### config.mk
export PLATFORM = ihp-sg13g2
export DESIGN_NAME = if_stage
export DESIGN_NICKNAME = d
export VERILOG_FILES = /design/src/rtl/if_stage.sv
export SDC_FILE = /design/constraint.sdc
export NUM_CORES = 1
export LEC_CHECK = 0
export BUFFER_PORTS_ARGS = -buffer_cell sg13g2_buf_2
export CAP_MARGIN = 20
export CORE_UTILIZATION = 45
export CTS_CLUSTER_DIAMETER = 40
export CTS_CLUSTER_SIZE = 6
export DETAILED_ROUTE_END_ITERATION = 12
export PLACE_DENSITY_LB_ADDON = 0.2
export SETUP_SLACK_MARGIN = 0.4
export SYNTH_ARGS = -nofsm -noshare
export SYNTH_HDL_FRONTEND = slang
export SYNTH_SLANG_ARGS = --single-unit
### constraint.sdc
create_clock -name i_clk -period 2.2 [get_ports i_clk]
set_input_delay 0 -clock i_clk [delete_from_list [all_inputs] [get_ports i_clk]]
set_output_delay 0 -clock i_clk [all_outputs]
set_load 0.05 [all_outputs]
### src/rtl/if_stage.sv
// Instruction-fetch stage: owns the PC, issues 1-cycle-latency imem reads and presents {pc, inst} from a small FIFO.
// Optional IF_MISALIGN_CHECK_EN adds o_misaligned and halts on a misaligned redirect target.
module if_stage #(
    parameter logic [31:0] RESET_ADDR = 32'h0000_0000,
    parameter int          BUF_DEPTH  = 2
) (
    input  logic        i_clk,
    input  logic        i_rst,
    output logic [31:0] o_imem_raddr,
    output logic        o_imem_ren,
    input  logic [31:0] i_imem_rdata,
    input  logic        i_stall,
    input  logic        i_redirect,
    input  logic [31:0] i_redirect_pc,
    input  logic        i_halt,
    output logic        o_valid,
    output logic [31:0] o_inst,
    output logic [31:0] o_pc,
    output logic        o_halted
`ifdef IF_MISALIGN_CHECK_EN
    ,
    output logic        o_misaligned
`endif
);

    localparam int          PW  = (BUF_DEPTH > 2) ? 2 : 1;
    localparam int          CW  = 3;
    localparam logic [31:0] NOP = 32'h0000_0013;

    typedef enum logic [1:0] {BOOT, RUN, HALT} state_t;

    state_t          state_reg;
    logic [31:0]     pc_reg;
    logic [31:0]     resp_addr_reg;
    logic            resp_pending_reg;
    logic [PW-1:0]   rd_ptr_reg;
    logic [PW-1:0]   wr_ptr_reg;
    logic [CW-1:0]   count_reg;
    logic [31:0]     slot_pc   [BUF_DEPTH];
    logic [31:0]     slot_inst [BUF_DEPTH];

    logic            running;
    logic            deq;
    logic            flush;
    logic            push;
    logic            ren;
    logic [CW-1:0]   credit_used;
    logic [31:0]     target_pc;
    logic            bad_target;

    function automatic logic [PW-1:0] bump(input logic [PW-1:0] p);
        return (p == PW'(BUF_DEPTH - 1)) ? '0 : p + PW'(1);
    endfunction

    assign running     = (state_reg == RUN);
    assign o_valid     = (count_reg != '0);
    assign deq         = o_valid & ~i_stall;
    assign flush       = running & (i_halt | i_redirect);
    // Slots already promised: buffered words plus the word in flight, minus the one leaving now.
    assign credit_used = count_reg + CW'(resp_pending_reg) - CW'(deq);
    assign ren         = running & (credit_used < CW'(BUF_DEPTH)) & ~i_redirect & ~i_halt;
    assign push        = resp_pending_reg & ~flush;

`ifdef IF_MISALIGN_CHECK_EN
    logic misaligned_reg;
    assign target_pc    = i_redirect_pc;
    assign bad_target   = |i_redirect_pc[1:0];
    assign o_misaligned = misaligned_reg;
`else
    logic unused_low_bits;
    assign unused_low_bits = ^i_redirect_pc[1:0];
    assign target_pc       = {i_redirect_pc[31:2], 2'b00};
    assign bad_target      = 1'b0;
`endif

    assign o_imem_raddr = pc_reg;
    assign o_imem_ren   = ren;
    assign o_inst       = o_valid ? slot_inst[rd_ptr_reg] : NOP;
    assign o_pc         = o_valid ? slot_pc[rd_ptr_reg] : pc_reg;
    assign o_halted     = (state_reg == HALT);

    // Payload slots carry no reset: validity lives entirely in count_reg.
    for (genvar gi = 0; gi < BUF_DEPTH; gi++) begin : g_slot
        logic [31:0] pc_reg_q;
        logic [31:0] inst_reg_q;
        always_ff @(posedge i_clk) begin
            if (push && (wr_ptr_reg == PW'(gi))) begin
                pc_reg_q   <= resp_addr_reg;
                inst_reg_q <= i_imem_rdata;
            end
        end
        assign slot_pc[gi]   = pc_reg_q;
        assign slot_inst[gi] = inst_reg_q;
    end

    always_ff @(posedge i_clk or posedge i_rst) begin
        if (i_rst) begin
            state_reg        <= BOOT;
            pc_reg           <= RESET_ADDR;
            resp_addr_reg    <= RESET_ADDR;
            resp_pending_reg <= 1'b0;
            rd_ptr_reg       <= '0;
            wr_ptr_reg       <= '0;
            count_reg        <= '0;
`ifdef IF_MISALIGN_CHECK_EN
            misaligned_reg   <= 1'b0;
`endif
        end else begin
            case (state_reg)
                BOOT: state_reg <= RUN;
                RUN: begin
                    if (i_halt) begin
                        state_reg        <= HALT;
                        resp_pending_reg <= 1'b0;
                        rd_ptr_reg       <= '0;
                        wr_ptr_reg       <= '0;
                        count_reg        <= '0;
                    end else if (i_redirect) begin
                        pc_reg           <= target_pc;
                        resp_pending_reg <= 1'b0;
                        rd_ptr_reg       <= '0;
                        wr_ptr_reg       <= '0;
                        count_reg        <= '0;
                        if (bad_target) begin
                            state_reg <= HALT;
`ifdef IF_MISALIGN_CHECK_EN
                            misaligned_reg <= 1'b1;
`endif
                        end
                    end else begin
                        if (ren) begin
                            pc_reg        <= pc_reg + 32'd4;
                            resp_addr_reg <= pc_reg;
                        end
                        resp_pending_reg <= ren;
                        if (push) wr_ptr_reg <= bump(wr_ptr_reg);
                        if (deq)  rd_ptr_reg <= bump(rd_ptr_reg);
                        count_reg <= count_reg + CW'(push) - CW'(deq);
                    end
                end
                HALT: state_reg <= HALT;
                default: state_reg <= HALT;
            endcase
        end
    end

endmodule

==> results by group <==
Global route
  • Initial antenna violation count: 0
  • Vias in the first global route: 7802
  • GRT overflow: 0
  • Gr usage total: 8.564%
  • First-pass GRT wire length: 53.69 mm
  • Largest net degree at the start of global routing: 17

Synth
  • Cell area after synthesis: 17310 um^2
  • Yosys reg bits: 192
  • Syn avg cell area: 19.60 um^2
  • Sequential area share after synthesis: 54.35%
  • Yosys warnings: 1
  • Post-synthesis cell type count: 31
  • Synthesized instance count: 883

Power
  • Power per cell area: 585.9 nW/um^2
  • Max rail drop VDD: 7.437 mV
  • Pleak: 1132 nW

Placement
  • # placed instances: 1187
  • Routability cong.: 0.5387
  • Count of port buffers added during placement: 161
  • DP HPWL: 26.31 mm

Cells and area
  • Area grow syn2layout: 28.76%
  • Biggest registers after layout: g_slot.inst_reg_q x64, g_slot.pc_reg_q x60
  • Nets: 1380
  • Filler cells: 1916
  • Final non-filler cell total: 1309
  • Top reg by flops: g_slot.inst_reg_q
  • Fraction of layout cells with a size suffix above 1: 17.80%
  • Number of flip-flops in the largest register: 64
  • Antenna fix cells: 0

Clock network
  • Clock buffer depth: 3
  • Number of H-tree levels: 5
  • Clock-pin slew on the worst setup and hold paths: 0.03 ns
  • CTS tree: done
  • Num CTS Buffers: 49
  • Root buffer cell: buf_8
  • Clock Sinks: 192
  • Skew-Pair Late Insertion Delay: 0.37 ns

Floorplan
  • Die Y: 231.1 um
  • Die area: 53410 um^2
  • Core region area: 37750 um^2
  • Effective utilization at floorplan: 45.84%
  • DIE WIDTH: 231.1 um
  • I/O pin total: 168
  • Num tapcells: 0
  • Row count: 51

Detailed routing
  • Detailed-route vias per instance: 5.623
  • Drt first-iter violations: 400
  • Vias: 7361
  • DRC errors left: 0
  • Detailed Route WL: 34.98 mm
  • Routed wl Metal3: 16.22 mm
  • Metal4 Routed Length: 725 um
  • WL Metal2: 18.03 mm
  • Final ANT Viol Nets: 0
  • DRT Pass-1 Iters: 4
  • Routed length per placed instance: 26.72 um

Timing
  • Tcrit/Tclk final: 74.67%
  • Max Slew Vio Count: 0
  • Fin crit period: 1.643 ns
  • Final hold violations: 0
  • Post-Route Setup TNS: 0 ns
  • Fmax: 608.7 MHz
  • RSZ-0062 raised after global routing: false
  • Setup violators final: 0
  • Worst Tran Pin Value: 0.4007 ns
  • Headroom to the max-slew limit: 84.02%
  • Clock skew: 0.004583 ns
  • Max-fanout violation count: 1

Outcome
  • Outcome: complete, but fails checks
  • Failing checks: max-fanout violations

Critical path
  • Type of the worst setup path: reg2out
  • Startpoint Class: register
  • CP required: 2.20 ns
  • Worst Path Max Fanout: 8
  • Worst Path Arrival: 1.64 ns
  • Worst Setup End Kind: primary output

Run
  • Max-Cap Viols: 0

Min path
  • Hold Path Class: in2async
## cell families after synthesis
logic type	share of synthesized area (%)
simple gates	11.25
other cells	0.08388
compound gates	10.43
mux	18.14
buf+inv	5.746
flops	54.35
## worst paths after layout
check | slack (ns) | from | depth (start not counted) | endpoint
max in group asynchronous | 1.55 | i_rst | 5 | count_reg[1]
min in group i_clk | 0.06 | i_stall | 4 | rd_ptr_reg
hold / removal | 0.008 | i_rst | 2 | resp_addr_reg[14]
hold reg to reg | 0.31 | wr_ptr_reg | 1 | wr_ptr_reg
setup / recovery | 0.56 | count_reg[0] | 8 | o_pc[20]
setup reg to reg | 0.60 | o_imem_raddr[5] | 5 | o_imem_raddr[26]
## per-stage QoR
| step | area [um^2] | power, mW | setup slack [ns] | util (%) | hold WS (ns) |
|---|---|---|---|---|---|
| after floorplan | 18220 | 8.780 | 0.7290 | - | 0.1292 |
| after global placement | 19610 | 9.778 | 0.6148 | 51.93 | 0.1968 |
| after detailed placement | 19610 | 9.818 | 0.6207 | 51.93 | 0.1989 |
| after CTS | 22210 | 13.14 | 0.4086 | 58.84 | 0.003480 |
| after global routing | 22280 | 13.59 | 0.3977 | 59.02 | 0.01763 |
| final | 22280 | 13.06 | 0.5572 | 59.02 | 0.007942 |
## synth_stat cells
cell type,instances,area share [%]
dfrbpq_1,192,54
mux2_1,173,18
a21oi_1,76,4.0
o21ai_1,69,3.6
nand2_1,60,2.5
nand2b_1,45,2.4
buf_1,38,1.6
nor2_1,33,1.4
buf_2,29,1.5
a22oi_1,26,1.6
inv_1,25,0.79
nor2b_1,18,0.94
nand3_1,16,0.84
a21o_1,14,1.0
and4_1,10,0.84
buf_4,9,0.75
buf_8,8,1.1
and2_1,7,0.37
nand4_1,7,0.44
nor3_1,7,0.37
nor4_1,6,0.38
and3_1,3,0.22
or2_1,3,0.16
a221oi_1,2,0.17
nor2_2,1,0.063
nor3_2,1,0.094
nor4_2,1,0.13
or3_1,1,0.073
or4_1,1,0.084
tiehi,1,0.042
tielo,1,0.042
## critical path, stage by stage (launching register included)
cell	delay (ns)
dfrbpq_1	0.23
nor3_2	0.13
buf_2	0.12
buf_1	0.17
buf_2	0.15
buf_1	0.16
nor2_1	0.07
a21oi_1	0.08
buf_2	0.17
## power breakdown
group | internal (mW) | switching [mW]
sequential | 5.88 | 0.374
clock | 2.16 | 1.06
combinational | 1.36 | 2.22
## metal layers
metal	GRT usage (%)	vias up	part of all wire (%)
Metal5	0	-	0
Metal2	20.68	3294	52
Metal1	-	3958	-
Metal3	14.22	109	46
Metal4	0	0	2.1
## repair_timing
| action | CTS | global route |
|---|---|---|
| hold buffers | 67 | 0 |
| gates cloned | 0 | 0 |
| resized for setup | 3 | 4 |
| setup endpoints to repair | 14 | 20 |
| setup buffers | 0 | 6 |
| hold endpoints to repair | 100 | 0 |
| pin swaps | 0 | 2 |
## placed cells by master (no fill, tap or decap)
master           n
nor2_1          33
buf_1           89
and4_1          10
buf_4            3
buf_2          174
o21ai_1         69
tiehi          124
a21oi_2          1
and3_1           3
and2_1           7
a221oi_1         2
nand2b_1        45
nor3_1           7
tielo            4
or4_1            1
nand3_1         16
nor2b_1         18
nor4_1           6
inv_1           25
nor2_2           1
a21o_1          14
nand2_1         60
or3_1            1
nor3_2           1
mux2_1         173
or2_1            3
dfrbpq_2         1
nand4_1          7
nor4_2           1
dlygate4sd3_1   67
dfrbpq_1       191
a22oi_1         26
buf_8           35
buf_16          16
a21oi_1         75
## layout make-up
| type | instances | area, um^2 | area share, % |
|---|---|---|---|
| inverters | 25 | 136.1 | 0.6107 |
| repair buffers | 335 | 3409 | 15.30 |
| flip-flops and latches | 192 | 9408 | 42.22 |
| clock buffers | 49 | 1504 | 6.750 |
| multi-input cells | 580 | 6897 | 30.95 |
| tie cells | 128 | 929.0 | 4.169 |
Power figures use the tool's default switching activity.
